### src/rtl/decoder_scan_n.sv
// ============================================================================
// Module   : decoder_scan_n
// Brief    : Registered N-to-2^N one-hot decoder with DIRECT and SCAN modes.
//            Optional macro DECODER_ACTIVE_LOW_EN inverts Out (one-cold).
// Revision : 1.0 - initial release
// ============================================================================
`default_nettype none

module decoder_scan_n #(
    parameter int N_IN  = 3,
    parameter int OUT_W = (1 << N_IN),
    parameter int DWELL = 4
) (
    input  logic             clk,
    input  logic             rst_n,
    input  logic             E,
    input  logic             mode,
    input  logic [N_IN-1:0]  In,
    output logic [OUT_W-1:0] Out,
    output logic [N_IN-1:0]  idx,
    output logic             wrap
);

    localparam int CNT_W = $clog2(DWELL + 1);

`ifdef DECODER_ACTIVE_LOW_EN
    localparam logic [OUT_W-1:0] c_OUT_IDLE = {OUT_W{1'b1}};
`else
    localparam logic [OUT_W-1:0] c_OUT_IDLE = {OUT_W{1'b0}};
`endif

    localparam logic [OUT_W-1:0] c_ONE      = OUT_W'(1);
    localparam logic [CNT_W-1:0] c_CNT_LAST = CNT_W'(DWELL - 1);

    typedef enum logic [1:0] {
        S_IDLE   = 2'd0,
        S_DIRECT = 2'd1,
        S_SCAN   = 2'd2
    } state_t;

    state_t            r_state;
    state_t            w_state_nxt;
    logic [CNT_W-1:0]  r_cnt;
    logic [CNT_W-1:0]  w_cnt_nxt;
    logic [N_IN-1:0]   r_idx;
    logic [N_IN-1:0]   w_idx_nxt;
    logic [OUT_W-1:0]  r_out;
    logic [OUT_W-1:0]  w_out_nxt;
    logic              r_wrap;
    logic              w_wrap_nxt;

    always_ff @(posedge clk or negedge rst_n) begin
        if (!rst_n) begin
            r_state <= S_IDLE;
            r_cnt   <= '0;
            r_idx   <= '0;
            r_out   <= c_OUT_IDLE;
            r_wrap  <= 1'b0;
        end else begin
            r_state <= w_state_nxt;
            r_cnt   <= w_cnt_nxt;
            r_idx   <= w_idx_nxt;
            r_out   <= w_out_nxt;
            r_wrap  <= w_wrap_nxt;
        end
    end

    // Out is always rebuilt from the next idx, so it can never be multi-hot.
    // XOR with the idle pattern gives the optional one-cold polarity for free.
    always_comb begin
        w_state_nxt = S_IDLE;
        w_cnt_nxt   = '0;
        w_idx_nxt   = r_idx;
        w_wrap_nxt  = 1'b0;
        w_out_nxt   = c_OUT_IDLE;

        if (!E) begin
            w_state_nxt = S_IDLE;
        end else if (!mode) begin
            w_state_nxt = S_DIRECT;
            w_idx_nxt   = In;
            w_out_nxt   = (c_ONE << In) ^ c_OUT_IDLE;
        end else begin
            w_state_nxt = S_SCAN;
            if (r_state != S_SCAN) begin
                w_idx_nxt = In;
            end else if (r_cnt == c_CNT_LAST) begin
                w_idx_nxt  = r_idx + N_IN'(1);
                w_wrap_nxt = &r_idx;
            end else begin
                w_cnt_nxt = r_cnt + CNT_W'(1);
            end
            w_out_nxt = (c_ONE << w_idx_nxt) ^ c_OUT_IDLE;
        end
    end

    assign Out  = r_out;
    assign idx  = r_idx;
    assign wrap = r_wrap;

endmodule

`default_nettype wire

### config.mk
export PLATFORM = asap7
export DESIGN_NAME = decoder_scan_n
export DESIGN_NICKNAME = d
export VERILOG_FILES = /design/src/rtl/decoder_scan_n.sv
export SDC_FILE = /design/constraint.sdc
export NUM_CORES = 1
export LEC_CHECK = 0
export BUFFER_PORTS_ARGS = -buffer_cell BUFx4_ASAP7_75t_R
export CORE_ASPECT_RATIO = 1.25
export CORE_MARGIN = 1.5
export CORE_UTILIZATION = 30
export CORNER = TC
export CTS_BUF_LIST = BUFx8_ASAP7_75t_R
export CTS_CLUSTER_DIAMETER = 10
export CTS_CLUSTER_SIZE = 25
export DETAILED_ROUTE_END_ITERATION = 6
export PLACE_DENSITY_LB_ADDON = 0.25
export SYNTH_ARGS = -nofsm -noshare
export SYNTH_HDL_FRONTEND = slang
export SYNTH_SLANG_ARGS = --single-unit
### constraint.sdc
# times in ps, capacitances in fF
create_clock -name clk -period 375 [get_ports clk]
set_clock_uncertainty 20 [all_clocks]
set_input_delay 37.5 -clock clk [delete_from_list [all_inputs] [get_ports clk]]
set_output_delay 37.5 -clock clk [all_outputs]
set_load 1 [all_outputs]
### asap7_excerpts/config.mk
# From asap7/config.mk (excerpt)
# A value set with ?= is a default, which the design's own settings replace.
export DONT_USE_CELLS          = *x1p*_ASAP7* *xp*_ASAP7*
export DONT_USE_CELLS          += SDF* ICG*
export MIN_ROUTING_LAYER       ?= M2
export MIN_CLK_ROUTING_LAYER   ?= M4
export MAX_ROUTING_LAYER       ?= M7
### asap7_excerpts/tech.lef
# From asap7/lef/asap7_tech_1x_201209.lef (excerpt)
LAYER M1
  TYPE ROUTING ;
  DIRECTION VERTICAL ;
  PITCH 0.036 ;
  WIDTH 0.018 ;
END M1
LAYER M2
  TYPE ROUTING ;
  DIRECTION HORIZONTAL ;
  WIDTH 0.018 ;
  PITCH 0.045 0.036 ;
END M2
LAYER M3
  TYPE ROUTING ;
  DIRECTION VERTICAL ;
  PITCH 0.036 ;
  WIDTH 0.018 ;
END M3
LAYER M4
  TYPE ROUTING ;
  DIRECTION HORIZONTAL ;
  PITCH 0.048 ;
  WIDTH 0.024 ;
END M4
LAYER M5
  TYPE ROUTING ;
  DIRECTION VERTICAL ;
  PITCH 0.048 ;
  WIDTH 0.024 ;
END M5
LAYER M6
  TYPE ROUTING ;
  DIRECTION HORIZONTAL ;
  PITCH 0.064 ;
  WIDTH 0.032 ;
END M6
LAYER M7
  TYPE ROUTING ;
  DIRECTION VERTICAL ;
  PITCH 0.064 ;
  WIDTH 0.032 ;
  TYPE ROUTING ;
  DIRECTION VERTICAL ;
END M7
# From asap7/lef/asap7sc7p5t_28_R_1x_220121a.lef (excerpt)
SITE asap7sc7p5t
  CLASS CORE ;
  SIZE 0.054 BY 0.270 ;
END asap7sc7p5t
### asap7_excerpts/setRC.tcl
# From asap7/setRC.tcl (excerpt)
# Resistance in kohm and capacitance in fF, per um of wire. Final timing uses extracted values instead.
set_layer_rc -layer M2 -resistance 4.62311E-02 -capacitance 1.84542E-01
set_layer_rc -layer M3 -resistance 3.63251E-02 -capacitance 1.53955E-01
set_layer_rc -layer M4 -resistance 2.03083E-02 -capacitance 1.89434E-01
set_layer_rc -layer M5 -resistance 1.93005E-02 -capacitance 1.71593E-01
set_layer_rc -layer M6 -resistance 1.18619E-02 -capacitance 1.76146E-01
set_layer_rc -layer M7 -resistance 1.25311E-02 -capacitance 1.47030E-01
set_wire_rc -signal -resistance 3.23151E-02 -capacitance 1.73323E-01
set_wire_rc -clock -resistance 5.13971E-02 -capacitance 1.44549E-01
### asap7_excerpts/cells.lib
/* Parts of the Liberty data used for synthesis and timing (excerpt, values as in the source).
   Cells: for some kinds of gate, the type with the most instances after synthesis (run 1). It also
   covers part of the worst setup path after layout (run 1). Some of that path's arcs have their
   delay table, with only the index points near the path's slews and loads. The other tables are
   samples, cut to their first index points. Units and nominal conditions, the same in each file,
   are given once. Other cells, attributes and tables are omitted. */
/* asap7/lib/NLDM/asap7sc7p5t_INVBUF_RVT_TT_nldm_220122.lib.gz */
library (asap7sc7p5t_INVBUF_RVT_TT_nldm_211120) {
  delay_model : table_lookup;
  capacitive_load_unit (1,ff);
  leakage_power_unit : "1pW";
  time_unit : "1ps";
  voltage_unit : "1V";
  nom_temperature : 25;
  nom_voltage : 0.7;
  operating_conditions (PVT_0P7V_25C) {
    process : 1;
    temperature : 25;
    voltage : 0.7;
  }
  lu_table_template (delay_template_7x7_x1) {
    variable_1 : input_net_transition;
    variable_2 : total_output_net_capacitance;
  }
  cell (INVx1_ASAP7_75t_R) {
    area : 0.04374;
    leakage_power () {
      value : 51.1588;
    }
    pin (Y) {
      direction : output;
      function : "!A";
      max_capacitance : 46.08;
    }
    pin (A) {
      direction : input;
      capacitance : 0.619928;
    }
  }
  cell (INVx5_ASAP7_75t_R) {
    area : 0.10206;
    pin (Y) {
      direction : output;
      function : "!A";
      max_capacitance : 184.32;
      timing () {
        related_pin : "A";
        timing_sense : negative_unate;
        timing_type : combinational;
        cell_rise (delay_template_7x7_x1) {
          index_1 ("20, 40, 80");
          index_2 ("2.88, 5.76");
          values ( \
            "10.396, 13.6322", \
            "13.8627, 18.4145", \
            "18.6264, 24.9926" \
          );
        }
      }
    }
    pin (A) {
      direction : input;
      capacitance : 2.90749;
    }
  }
}
/* asap7/lib/NLDM/asap7sc7p5t_OA_RVT_TT_nldm_211120.lib.gz */
library (asap7sc7p5t_OA_RVT_TT_nldm_211120) {
  lu_table_template (delay_template_7x7_x1) {
    variable_1 : input_net_transition;
    variable_2 : total_output_net_capacitance;
  }
  cell (OA31x2_ASAP7_75t_R) {
    area : 0.2187;
    pin (Y) {
      direction : output;
      function : "(A1 * B1) + (A2 * B1) + (A3 * B1)";
      max_capacitance : 92.16;
      timing () {
        related_pin : "A2";
        timing_sense : positive_unate;
        timing_type : combinational;
        cell_rise (delay_template_7x7_x1) {
          index_1 ("20, 40");
          index_2 ("1.44, 2.88, 5.76");
          values ( \
            "30.4807, 34.4155, 41.0801", \
            "36.6358, 40.5622, 47.238" \
          );
        }
      }
    }
    pin (A1) {
      direction : input;
      capacitance : 0.881756;
    }
    pin (A2) {
      direction : input;
      capacitance : 0.886317;
    }
    pin (A3) {
      direction : input;
      capacitance : 1.06364;
    }
    pin (B1) {
      direction : input;
      capacitance : 0.5018;
    }
  }
}
/* asap7/lib/NLDM/asap7sc7p5t_SEQ_RVT_TT_nldm_220123.lib */
library (asap7sc7p5t_SEQ_RVT_TT_nldm_220123) {
  lu_table_template (delay_template_7x7) {
    variable_1 : input_net_transition;
    variable_2 : total_output_net_capacitance;
  }
  power_lut_template (passive_power_template_7x1) {
    variable_1 : input_transition_time;
  }
  cell (DFFASRHQNx1_ASAP7_75t_R) {
    area : 0.37908;
    leakage_power () {
      value : 288.555;
    }
    pin (QN) {
      direction : output;
      function : "IQN";
      max_capacitance : 46.08;
      timing () {
        related_pin : "CLK";
        timing_sense : non_unate;
        timing_type : rising_edge;
        cell_fall (delay_template_7x7) {
          index_1 ("10, 20, 40");
          index_2 ("2.88, 5.76, 11.52");
          values ( \
            "68.9454, 82.3745, 103.994", \
            "72.3062, 85.7377, 107.359", \
            "77.9739, 91.4094, 113.046" \
          );
        }
      }
    }
    pin (CLK) {
      direction : input;
      capacitance : 0.462899;
      internal_power () {
        when : "(!D * !RESETN * !SETN * !QN)";
        rise_power (passive_power_template_7x1) {
          index_1 ("5, 10");
          values ( \
            "0.267014, 0.264108" \
          );
        }
      }
    }
    pin (D) {
      direction : input;
      capacitance : 0.561679;
    }
    pin (RESETN) {
      direction : input;
      capacitance : 0.73979;
    }
    pin (SETN) {
      direction : input;
      capacitance : 1.07945;
    }
    ff (IQN,IQNN) {
      clear : "!SETN";
      clocked_on : "CLK";
      next_state : "!D";
      preset : "!RESETN";
    }
  }
}
/* asap7/lib/NLDM/asap7sc7p5t_SIMPLE_RVT_TT_nldm_211120.lib.gz */
library (asap7sc7p5t_SIMPLE_RVT_TT_nldm_211120) {
  lu_table_template (delay_template_7x7_x1) {
    variable_1 : input_net_transition;
    variable_2 : total_output_net_capacitance;
  }
  cell (AND3x1_ASAP7_75t_R) {
    area : 0.08748;
    pin (Y) {
      direction : output;
      function : "(A * B * C)";
      max_capacitance : 46.08;
      timing () {
        related_pin : "A";
        timing_sense : positive_unate;
        timing_type : combinational;
        cell_rise (delay_template_7x7_x1) {
          index_1 ("20, 40, 80");
          index_2 ("1.44, 2.88, 5.76");
          values ( \
            "29.7847, 36.242, 48.0587", \
            "34.7693, 41.3084, 53.1461", \
            "41.366, 47.9587, 60.032" \
          );
        }
      }
    }
    pin (A) {
      direction : input;
      capacitance : 0.589755;
    }
    pin (B) {
      direction : input;
      capacitance : 0.553015;
    }
    pin (C) {
      direction : input;
      capacitance : 0.55229;
    }
  }
  cell (AND4x2_ASAP7_75t_R) {
    area : 0.11664;
    leakage_power () {
      value : 141.391;
    }
    pin (Y) {
      direction : output;
      function : "(A * B * C * D)";
      max_capacitance : 92.16;
      timing () {
        related_pin : "C";
        timing_sense : positive_unate;
        timing_type : combinational;
        cell_rise (delay_template_7x7_x1) {
          index_1 ("10, 20, 40");
          index_2 ("1.44, 2.88");
          values ( \
            "36.4583, 41.1861", \
            "38.2882, 43.0265", \
            "41.8059, 46.535" \
          );
        }
      }
    }
    pin (A) {
      direction : input;
      capacitance : 0.594102;
    }
    pin (B) {
      direction : input;
      capacitance : 0.551155;
    }
    pin (C) {
      direction : input;
      capacitance : 0.548683;
    }
    pin (D) {
      direction : input;
      capacitance : 0.565816;
    }
  }
}
== Use of the excerpt's cells after synthesis (run 1) ==
{| class="wikitable"
|+ Instances and area
! cell type !! number !! area (um^2)
|-
| DFFASRHQNx1 || 17 || 6.444
|-
| INVx1 || 11 || 0.481
|-
| AND4x2 || 8 || 0.933
|-
| OA31x2 || 5 || 1.094
|-
| AND3x1 || 4 || 0.350
|-
| INVx5 || 1 || 0.102
|-
| other types (20) || 42 || 4.870
|-
| all cells || 88 || 14.274
|}

== Cell delays on the worst setup path of the routed design (run 1) ==
With extracted wires. A load is pins plus wire; the timer also models wire resistance, so a delay can differ from the table's value at that load.

* Path type: register to register
* Clock arrival at the launching flip-flop: 44.3 ps

{| class="wikitable"
|+ Arcs
! cell type !! arc !! transitions !! input wire delay (ps) !! input transition (ps) !! fanout !! load capacitance (fF) !! cell delay (ps)
|-
| DFFASRHQNx1 || CLK -> QN || rise -> fall || 0.0 || 15.2 || 8 || 8.64 || 94.7
|-
| INVx5 || A -> Y || fall -> rise || 0.4 || 78.1 || 7 || 5.65 || 24.2
|-
| AND3x1 || A -> Y || rise -> rise || 0.4 || 28.7 || 2 || 1.65 || 32.8
|-
| OA31x2 || A2 -> Y || rise -> rise || 0.1 || 21.9 || 4 || 2.67 || 34.3
|-
| AND4x2 || C -> Y || rise -> rise || 0.2 || 19.0 || 1 || 0.73 || 35.8
|}

* Arrival time: 267.4 ps
* Data required time: 381.9 ps
* Slack: 114.6 ps

==> results.md, run 1 <==
- **Cells after Synth** 88
- **total via count in the routed design** 913
- **number of top-level pins** 19
- **fraction of final layout cells with drive strength greater than 1** 47.2%
- **number of max-cap violations** 0
- **cells traversed along the worst timing path** INVx5 > AND3x1 > OA31x2 > AND4x2
- **number of design-rule violations left by the first detailed-router iteration** 21
- **final routed wirelength across all metal layers** 258 microns
- **required time of the critical path** 382 ps
- **count of distinct cell types in the synthesized netlist** 26
- **post-layout minimum cycle time** 260 ps
- **dpl cells** 174
- **height of the chip** 10.7 microns
- **Hold Slack** 7.11 ps
- **Vias per Instance** 5.04
- **RSZ-0062 raised after global routing** false
- **Layout area overhead** 32.2%
- **cts hold-fix bufs** 3
- **number of fillers in the final layout** 238
- **count of TritonRoute iterations in the first routing pass** 2
- **die width** 9.17 microns
- **maximum resistive drop on vdd** 1.51 mV
- **run status** complete, no violations
- **cell area after synthesis** 14.3 sq um
- **max-slew violation count** 0
- **Critical Path Max Stage Delay** 95 ps
- **type of the tightest min-delay check** input port to flop
- **sum of negative setup slack** 0 ps
- **Worst-Margin Slew** 90.2 ps
- **post-CTS setup repair buffer count** 0
- **Worst R2R Setup Slack** 115 ps
- **most common cell after layout, fill and taps aside** BUFx4_ASAP7_75t_R
- **drc violations** 0
- **commonest non-fill, non-tap cells in the layout** 18 x BUFx4_ASAP7_75t_R, 17 x DFFASRHQNx1_ASAP7_75t_R, 17 x TIEHIx1_ASAP7_75t_R
- **overall track demand over capacity in global routing** 3.31%
- **count of warnings emitted by yosys** 1
- **largest fanout on the critical path** 8
- **first-pass GRT wire length** 417 microns
- **fin area** 18.9 sq um
- **startpoint kind of the worst setup timing path** flop
- **Starting Density** 30.7%
- **# port buffers** 18
- **worst setup slack before clock tree synthesis** 118 ps
- **source of the worst register-to-register timing path** idx[0]
- **CTS root buf** BUFx8_ASAP7_75t_R
- **highest clock rate** 3840 MHz
- **diode insertion count for antenna repair** 0
- **total placed instance area** 18.0 sq um
- **total leakage power** 12.2 nW
- **startpoint of the worst hold path** E
- **RR Endpoint** Out[1]
- **residual antenna-violating net count after detailed routing** 0
- **endpoint of the worst hold-timing path** r_cnt[0]
- **Seq/Total Area, Yosys** 45.1%
- **Avg Synthesized Cell Area** 0.162 sq um
- **number of global-route vias before repair** 881
- **Sink Count** 17
- **Crit path arrival time** 267 ps
- **register area** 6.44 sq um
- **area taken by multi-input logic gates** 6.68 sq um
- **total power consumption of the routed design** 113 uW
- **Finished Layout Cells** 181
- **number of setup violations in the final report** 0
- **# rows** 28
- **hold-critical path depth** 2
- **worst-case headroom to the max-slew limit** 71.8%
- **Reg2Reg Depth** 4
- **Final period util** 69.4%
- **Floorplan Core Area** 46.5 sq um
- **Setup CP Type** flop to flop
- **number of hold violations in the final report** 0
- **fin nets** 133
- **CTS buffer count** 3
- **largest buffer count on any clock path** 2
- **Worst setup EP type** flop
- **die area** 98.2 sq um
- **number of H-tree levels** 1
- **flops & latches, synth** 17
- **HPWL after detailed placement** 201 microns
- **latest clock arrival within the worst-skew pair** 45 ps
- **clk slew on worst S/H paths** 15 ps
- **final routed wire length divided by cell count** 1.43 microns
- **remaining global-route overflow** 0
- **number of resized instances in the post-cts repair step** 0
- **final core utilization** 40.5%
- **Crit-path slowest cell** DFFASRHQNx1_ASAP7_75t_R
- **clock tree from TritonCTS** done
- **pin count of the biggest net entering global routing** 18
- **fin worst setup slack** 115 ps
- **final weighted congestion in routability-driven placement** 0.495
- **power per unit of standard cell area** 6000 mW/mm^2
## where the power goes
part | internal, mW | switching, mW
registers | 0.0371 | 0.00337
logic | 0.0122 | 0.0120
clock network | 0.0285 | 0.0200
## cell families (layout without fill, tap and decap cells)
| logic type | after synthesis | after routing | share of synthesized area [%] |
|---|---|---|---|
| other cells | 1 | 17 | 0.306 |
| xor+xnor | 1 | 1 | 1.12 |
| compound gates | 21 | 21 | 23.9 |
| simple gates | 30 | 30 | 21.8 |
| flops | 17 | 17 | 45.1 |
| buf+inv | 18 | 39 | 7.76 |
## state kept, by name, indices dropped and copies added, names as in the netlist
| register | count |
|---|---|
| idx | 3 |
| Out | 8 |
| r_state | 2 |
| wrap | 1 |
| r_cnt | 3 |
## final cells by class
| class | count | area share [%] |
|---|---|---|
| clock inverter | 1 | 0.464 |
| inverter | 14 | 3.71 |
| clock buffer | 3 | 2.78 |
| timing repair buffer | 21 | 10.9 |
| tap | 56 | 8.66 |
| multi-input combinational | 52 | 35.4 |
| sequential | 17 | 34.2 |
| tie | 17 | 3.94 |
## worst max-delay path: cells and delay by family (launching register included)
kind | cells | cell delay (ps)
buffers and inverters | 1 | 24
DFF | 1 | 95
AOI/OAI and AO/OA | 1 | 34
and+or+nand+nor | 2 | 69
## worst max-delay path by stage
stage / start / endpoint / slack, ps
floorplan: r_cnt[0] / Out[0] / 132
global placement: idx[0] / Out[5] / 118
detailed placement: idx[0] / Out[1] / 118
CTS: idx[0] / Out[1] / 116
global route: idx[0] / Out[1] / 110
finish: idx[0] / Out[1] / 115
## routing by layer
metal	share of wire, %	up-vias	wire, microns	global-route usage [%]
M6	0	0	0	0
M1	-	364	-	-
M7	0	-	0	0
M4	7.4	9	19	1.59
M5	3.5	0	9	1.01
M3	52	39	133	7.03
M2	37	501	95	6.42
## Yosys cell counts
cell	count	area, sq um
AND2x2_ASAP7_75t_R	1	0.0875
AND3x1_ASAP7_75t_R	4	0.350
AND4x1_ASAP7_75t_R	3	0.306
AND4x2_ASAP7_75t_R	8	0.933
AO21x1_ASAP7_75t_R	1	0.0875
AO31x2_ASAP7_75t_R	5	1.17
BUFx2_ASAP7_75t_R	2	0.146
BUFx4f_ASAP7_75t_R	1	0.117
BUFx6f_ASAP7_75t_R	1	0.146
DFFASRHQNx1_ASAP7_75t_R	17	6.44
INVx1_ASAP7_75t_R	11	0.481
INVx2_ASAP7_75t_R	2	0.117
INVx5_ASAP7_75t_R	1	0.102
NAND2x1_ASAP7_75t_R	3	0.262
NAND2x2_ASAP7_75t_R	1	0.146
NOR2x1_ASAP7_75t_R	2	0.175
NOR2x2_ASAP7_75t_R	1	0.146
NOR3x1_ASAP7_75t_R	1	0.160
OA21x2_ASAP7_75t_R	7	0.714
OA31x2_ASAP7_75t_R	5	1.09
OAI21x1_ASAP7_75t_R	3	0.350
OR2x2_ASAP7_75t_R	2	0.175
OR3x1_ASAP7_75t_R	3	0.262
OR4x1_ASAP7_75t_R	1	0.102
TIEHIx1_ASAP7_75t_R	1	0.0437
XOR2x2_ASAP7_75t_R	1	0.160
Power figures use the tool's default switching activity.
==> inputs of run 2 (changes only) <==
Settings changed: ABC_AREA set to 1.
Clock period 375 ps to 270 ps, I/O delays scaled along.
==> run 2 against run 1 <==
  * Sequential share of layout area down 2.8 points
  * Largest power group unchanged
  * Highest routed layer unchanged
  * Critical path depth grew 3
  * Core utilization is 3.2 points higher
  * Critical endpoint is now Out[2]
==> results.md, run 2 <==
- **largest fanout on the critical path** 4, -4
- **Worst R2R Setup Slack** 10 ps, -105 ps
- **HPWL after detailed placement** 220 microns, +9.6%
- **most used flip-flop cell after synthesis** DFFASRHQNx1_ASAP7_75t_R
- **run status** complete, no violations
- **type of the tightest min-delay check** input port to flop
- **share of the synthesized area in the top cell type** 44.3%, -0.82 points
- **number of max-cap violations** 0, unchanged
- **count of distinct cell types in the synthesized netlist** 17, -35%
- **Vias per Instance** 4.59, -9.1%
- **total power consumption of the routed design** 157 uW, +39%
- **area taken by multi-input logic gates** 7.00 sq um, +4.8%
- **number of setup violations in the final report** 0, unchanged
- **Floorplan Core Area** 46.9 sq um, +0.88%
- **diode insertion count for antenna repair** 0, unchanged
- **Critical Path Max Stage Delay** 76 ps, -19 ps
- **top cells by instance count after synthesis** 17 x DFFASRHQNx1_ASAP7_75t_R, 17 x INVx1_ASAP7_75t_R, 14 x NOR2x1_ASAP7_75t_R
- **CTS root buf** BUFx8_ASAP7_75t_R
- **overall track demand over capacity in global routing** 3.53%, +0.22 points
- **Seq/Total Area, Yosys** 44.3%, -0.82 points
- **source of the worst register-to-register timing path** r_cnt[1]
- **residual antenna-violating net count after detailed routing** 0, unchanged
- **Final period util** 96.4%, +27 points
- **maximum resistive drop on vdd** 2.82 mV, +87%
- **clk slew on worst S/H paths** 14 ps, -2 ps
- **total leakage power** 14.3 nW, +18%
- **flops & latches, synth** 17, unchanged
- **count of TritonRoute iterations in the first routing pass** 2, unchanged
- **endpoint of the worst hold-timing path** idx[1]
- **biggest area consumer among synthesized cells** DFFASRHQNx1_ASAP7_75t_R
- **power per unit of standard cell area** 7650 mW/mm^2, +28%
- **cell area after synthesis** 14.5 sq um, +1.8%
- **worst-case headroom to the max-slew limit** 76.5%, +4.7 points
- **Reg2Reg Depth** 7, +3
- **Setup CP Type** flop to flop
- **net switching fraction of the power** 32.2%, +0.92 points
- **required time of the critical path** 277 ps, -105 ps
- **ranking of synthesized cells by area** DFFASRHQNx1_ASAP7_75t_R 44%, NOR2x1_ASAP7_75t_R 8.4%, OAI21x1_ASAP7_75t_R 7.2%
- **internal power** 107 uW, +37%
- **fraction of power consumed by combinational cells** 25.8%, +4.4 points
- **number of H-tree levels** 1, unchanged
- **drc violations** 0, unchanged
- **fin area** 20.5 sq um, +8.8%
- **die area** 99.5 sq um, +1.3%
- **startpoint of the worst hold path** E
- **startpoint kind of the worst setup timing path** flop
- **register area** 6.44 sq um, unchanged
- **Worst setup EP type** flop
- **Crit path arrival time** 267 ps, about the same
- **clock tree from TritonCTS** done
- **count of warnings emitted by yosys** 1, unchanged
- **number of fillers in the final layout** 257, +8.0%
- **final routed wire length divided by cell count** 1.25 microns, -13%
- **die width** 9.23 microns, +0.62%
- **height of the chip** 10.8 microns, +0.67%
- **first-pass GRT wire length** 444 microns, +6.5%
- **Net Sw Power** 50.5 uW, +43%
- **Sink Count** 17, unchanged
- **final core utilization** 43.7%, +3.2 points
- **number of top-level pins** 19, unchanged
- **Starting Density** 31.0%, +0.29 points
- **# rows** 28, unchanged
- **RR Endpoint** Out[2]
- **Layout area overhead** 41.2%
- **fraction of final layout cells with drive strength greater than 1** 36.1%, -11 points
- **remaining global-route overflow** 0, unchanged
- **FFs w/ async S/R, synth** 100%, unchanged
- **Cells after Synth** 102, +16%
- **Avg Synthesized Cell Area** 0.143 sq um, -12%
- **final routed wirelength across all metal layers** 263 microns, +1.9%
- **cells traversed along the worst timing path** NOR2x2 > NAND2x2 > NOR2x2 > NOR2x1 > AOI21x1 > BUFx3 > NOR3x1
- **sequential cell fraction of total power** 34.2%, -1.5 points
- **Worst-Margin Slew** 75.3 ps, -15.0 ps
- **post-layout minimum cycle time** 260 ps, -0.207 ps
- **number of hold violations in the final report** 0, unchanged
- **Crit-path slowest cell** DFFASRHQNx1_ASAP7_75t_R
- **RSZ-0062 raised after global routing** false
- **sum of negative setup slack** 0 ps, unchanged
- **pin count of the biggest net entering global routing** 18, unchanged
- **fin nets** 163, +23%
- **number of flip-flops in the largest register** 8, unchanged
- **latest clock arrival within the worst-skew pair** 44 ps, about the same
- **most used cell, CP** NOR2x2_ASAP7_75t_R
- **hold-critical path depth** 3, +1
- **number of design-rule violations left by the first detailed-router iteration** 10, -52%
- **number of global-route vias before repair** 990, +12%
- **commonest non-fill, non-tap cells in the layout** 18 x INVx1_ASAP7_75t_R, 18 x BUFx4_ASAP7_75t_R, 17 x DFFASRHQNx1_ASAP7_75t_R, 17 x TIEHIx1_ASAP7_75t_R, 14 x NOR2x1_ASAP7_75t_R
- **total via count in the routed design** 968, +6.0%
- **max-slew violation count** 0, unchanged
- **highest clock rate** 3840 MHz, about the same
- **total placed instance area** 19.2 sq um, +6.7%
- **CTS buffer count** 3, unchanged
- **largest buffer count on any clock path** 2, unchanged
- **# port buffers** 18, unchanged
- **final weighted congestion in routability-driven placement** 0.479, -3.4%
- **clock network fraction of design power** 40.0%, -2.9 points
[run 2: power groups by stage]
stage / clock (mW) / sequential, mW / combinational (mW)
5_1_grt: 0.0663 / 0.0538 / 0.0433
3_3_place_gp: 0 / 0.0548 / 0.0394
4_1_cts: 0.0641 / 0.0537 / 0.0409
3_5_place_dp: 0 / 0.0548 / 0.0395
2_1_floorplan: 0 / 0.0555 / 0.0246
6_report: 0.0628 / 0.0537 / 0.0406
[run 2: through the flow]
stage / hold WS, ps / setup WS, ps / instances
floorplan: -14.2 / 3.03 / 118
global placement: 15.4 / 0.878 / 198
detailed placement: 15.8 / -2.78 / 198
CTS: 4.10 / 2.93 / 208
global route: 7.09 / 1.27 / 211
finish: 5.51 / 9.78 / 211
[run 2: how the worst max path moves through the flow]
stage | from | end | slack (ps) | cells after the start
3_3_place_gp | r_cnt[0] | Out[7] | 0.9 | 6
2_1_floorplan | r_cnt[0] | Out[5] | 3 | 7
4_1_cts | r_cnt[1] | Out[2] | 3 | 7
3_5_place_dp | r_cnt[0] | Out[7] | -3 | 6
6_report | r_cnt[1] | Out[2] | 10 | 7
5_1_grt | r_cnt[1] | Out[6] | 1 | 7
[run 2: layout make-up]
type                       instances  area share [%]
sequential                        17            31.4
clock buffer                       3            2.56
tap                               56            7.95
clock inverter                     1           0.213
inverter                          21            4.76
timing repair buffer              34            15.4
tie                               17            3.62
multi-input combinational         62            34.1
[run 2: timing repair]
action,in CTS,in global routing
setup endpoints to repair,2,5
pin swaps,0,1
gates resized for setup,0,0
hold buffers,5,0
endpoints found under the hold margin,20,0
setup buffers,1,3
[run 2: cells by family after synthesis]
group	count (synthesis)	share of synthesized area, %
and+or+nand+nor	44	33.8
buffers and inverters	22	7.22
AOI/OAI and AO/OA	18	14.3
DFF	17	44.3
other	1	0.301
[run 2: critical path: cells and delay by family, from the launching register on]
| kind | cells | cell delay [ps] |
|---|---|---|
| flops | 1 | 76 |
| compound gates | 1 | 22 |
| simple gates | 5 | 93 |
| buf+inv | 1 | 30 |
[run 2: layer usage]
metal	GRT usage (%)	vias up	routed length, microns
M1	-	399	-
M2	6.06	522	86
M3	8.31	37	150
M4	1.49	10	19
M5	1.17	0	7
M6	0	0	0
M7	0	-	0
==> inputs of run 3 (changes only) <==
Settings changed: ABC_AREA 1 to not set.
==> run 3 against run 2 <==
  * Maximum frequency is 2.5% higher
  * Highest routed layer unchanged
  * Worst hold slack better by 1.2 ps
  * Critical path type unchanged
  * Cell area is 6.4% lower
  * Global-route usage is 0.13 points lower
==> results.md, run 3 (synthesis gave the netlist of run 1 again) <==
- **number of fillers in the final layout** 240, -6.6%
- **fin worst setup slack** 16.1 ps, +6.34 ps
- **CTS buffer count** 3, unchanged
- **fin nets** 137, -16%
- **most common cell after layout, fill and taps aside** BUFx4_ASAP7_75t_R
- **number of setup violations in the final report** 0, unchanged
- **Worst setup EP type** flop
- **# rows** 28, unchanged
- **number of max-cap violations** 0, unchanged
- **clock tree from TritonCTS** done
- **largest buffer count on any clock path** 2, unchanged
- **clk slew on worst S/H paths** 14 ps, about the same
- **die area** 98.2 sq um, -1.3%
- **total via count in the routed design** 935, -3.4%
- **commonest non-fill, non-tap cells in the layout** 18 x BUFx4_ASAP7_75t_R, 17 x DFFASRHQNx1_ASAP7_75t_R, 17 x TIEHIx1_ASAP7_75t_R
- **final routed wirelength across all metal layers** 259 microns, -1.5%
- **power per unit of standard cell area** 8100 mW/mm^2, +5.9%
- **Crit path arrival time** 260 ps, -7 ps
- **latest clock arrival within the worst-skew pair** 44 ps, about the same
- **Vias per Instance** 5.05, +10%
- **remaining global-route overflow** 0, unchanged
- **cells traversed along the worst timing path** NOR3x1 > AND4x1 > OA31x2 > AND4x2
- **Crit-path slowest cell** DFFASRHQNx1_ASAP7_75t_R
- **HPWL after detailed placement** 204 microns, -7.5%
- **worst-case headroom to the max-slew limit** 73.7%, -2.8 points
- **post-layout minimum cycle time** 254 ps, -6.34 ps
- **Floorplan Core Area** 46.5 sq um, -0.87%
- **run status** complete, no violations
- **number of resized instances in the post-cts repair step** 0, unchanged
- **count of TritonRoute iterations in the first routing pass** 2, unchanged
- **number of top-level pins** 19, unchanged
- **first-pass GRT wire length** 432 microns, -2.7%
- **final weighted congestion in routability-driven placement** 0.492, +2.8%
- **residual antenna-violating net count after detailed routing** 0, unchanged
- **total placed instance area** 18.3 sq um, -5.1%
- **type of the tightest min-delay check** input port to async pin
- **highest clock rate** 3940 MHz, +2.5%
- **number of hold violations in the final report** 0, unchanged
- **sum of negative setup slack** 0 ps, unchanged
- **required time of the critical path** 276 ps, about the same
- **number of global-route vias before repair** 951, -3.9%
- **Setup CP Type** flop to flop
- **maximum resistive drop on vdd** 2.28 mV, -19%
- **Hold Slack** 6.68 ps, +1.17 ps
- **final routed wire length divided by cell count** 1.40 microns, +12%
- **diode insertion count for antenna repair** 0, unchanged
- **largest fanout on the critical path** 6, +2
- **pin count of the biggest net entering global routing** 18, unchanged
- **fin area** 19.2 sq um, -6.4%
- **RSZ-0062 raised after global routing** false
- **# port buffers** 18, unchanged
- **height of the chip** 10.7 microns, -0.67%
- **Final period util** 94.0%, -2.3 points
- **die width** 9.17 microns, -0.62%
- **number of H-tree levels** 1, unchanged
- **total leakage power** 12.7 nW, -11%
- **Critical Path Max Stage Delay** 81 ps, +5 ps
- **CTS root buf** BUFx8_ASAP7_75t_R
- **startpoint kind of the worst setup timing path** flop
- **number of design-rule violations left by the first detailed-router iteration** 4, -6
- **number of flip-flops in the largest register** 8, unchanged
- **overall track demand over capacity in global routing** 3.41%, -0.13 points
- **drc violations** 0, unchanged
- **Starting Density** 30.7%, -0.29 points
- **Worst-Margin Slew** 84.3 ps, +9.03 ps
- **max-slew violation count** 0, unchanged
- **Sink Count** 17, unchanged
- **worst setup slack before clock tree synthesis** 19.4 ps, +22.2 ps
- **Layout area overhead** 34.6%
- **total power consumption of the routed design** 156 uW, -0.87%
- **fraction of final layout cells with drive strength greater than 1** 48.8%, +13 points
-- run 3: changes by cell type in the layout (fill, tap and decap cells not counted), sizes merged, moves of 7 or more --
| cell | before | now |
|---|---|---|
| AND4 | 0 | 11 |
| AOI21 | 8 | 0 |
| BUF | 37 | 28 |
| INV | 22 | 15 |
| NOR2 | 17 | 3 |
-- run 3: what timing repair did --
item	CTS	global route
hold buffers	5	0
setup buffers	0	0
hold endpoints to repair	25	0
-- run 3: metal layers --
| metal | track usage [%] | vias to the layer above | wire length, microns | part of all wire [%] |
|---|---|---|---|---|
| M7 | 0 | - | 0 | 0 |
| M6 | 0 | 0 | 0 | 0 |
| M5 | 1.14 | 0 | 8 | 3.1 |
| M4 | 1.26 | 8 | 15 | 5.8 |
| M3 | 7.71 | 37 | 137 | 53 |
| M2 | 6.30 | 518 | 98 | 38 |
| M1 | - | 372 | - | - |
-- run 3: worst max-delay path: cells and delay by family, from the launching register on --
kind / cells / cell delay [ps]
flops: 1 / 81
compound gates: 1 / 33
simple gates: 3 / 102
-- run 3: path summary, 6_finish.rpt --
check / start / depth (start not counted) / to / slack (ps)
min reg2reg: idx[2] / 2 / idx[2] / 62
min: rst_n / 3 / r_cnt[0] / 7
max reg2reg: r_cnt[0] / 4 / Out[2] / 16
min in group clk: mode / 3 / r_state[1] / 11
max in group asynchronous: rst_n / 3 / idx[2] / 203
max: r_cnt[0] / 4 / Out[2] / 16
-- run 3: per-stage QoR --
stage | utilization (%) | instances
final | 41.3 | 185
after detailed placement | 39.3 | 176
after global placement | 39.3 | 176
after floorplan | - | 104
after CTS | 41.3 | 185
after global routing | 41.3 | 185
-- run 3: area by class of cell --
cell class | instances | area (sq um) | share of cell area [%]
repair buffers | 25 | 2.43 | 12.7
clock inverters | 1 | 0.0583 | 0.303
multi-input cells | 52 | 6.68 | 34.7
tie cells | 17 | 0.744 | 3.87
inverters | 14 | 0.700 | 3.64
clock buffers | 3 | 0.525 | 2.73
flip-flops and latches | 17 | 6.44 | 33.5
well taps | 56 | 1.63 | 8.50
-- run 3: report_power, final --
part	leakage, nW	switching [mW]	total (mW)	internal (mW)
combinational	9.30	0.0185	0.0369	0.0183
sequential	2.61	0.00333	0.0549	0.0515
clock	0.767	0.0253	0.0640	0.0387
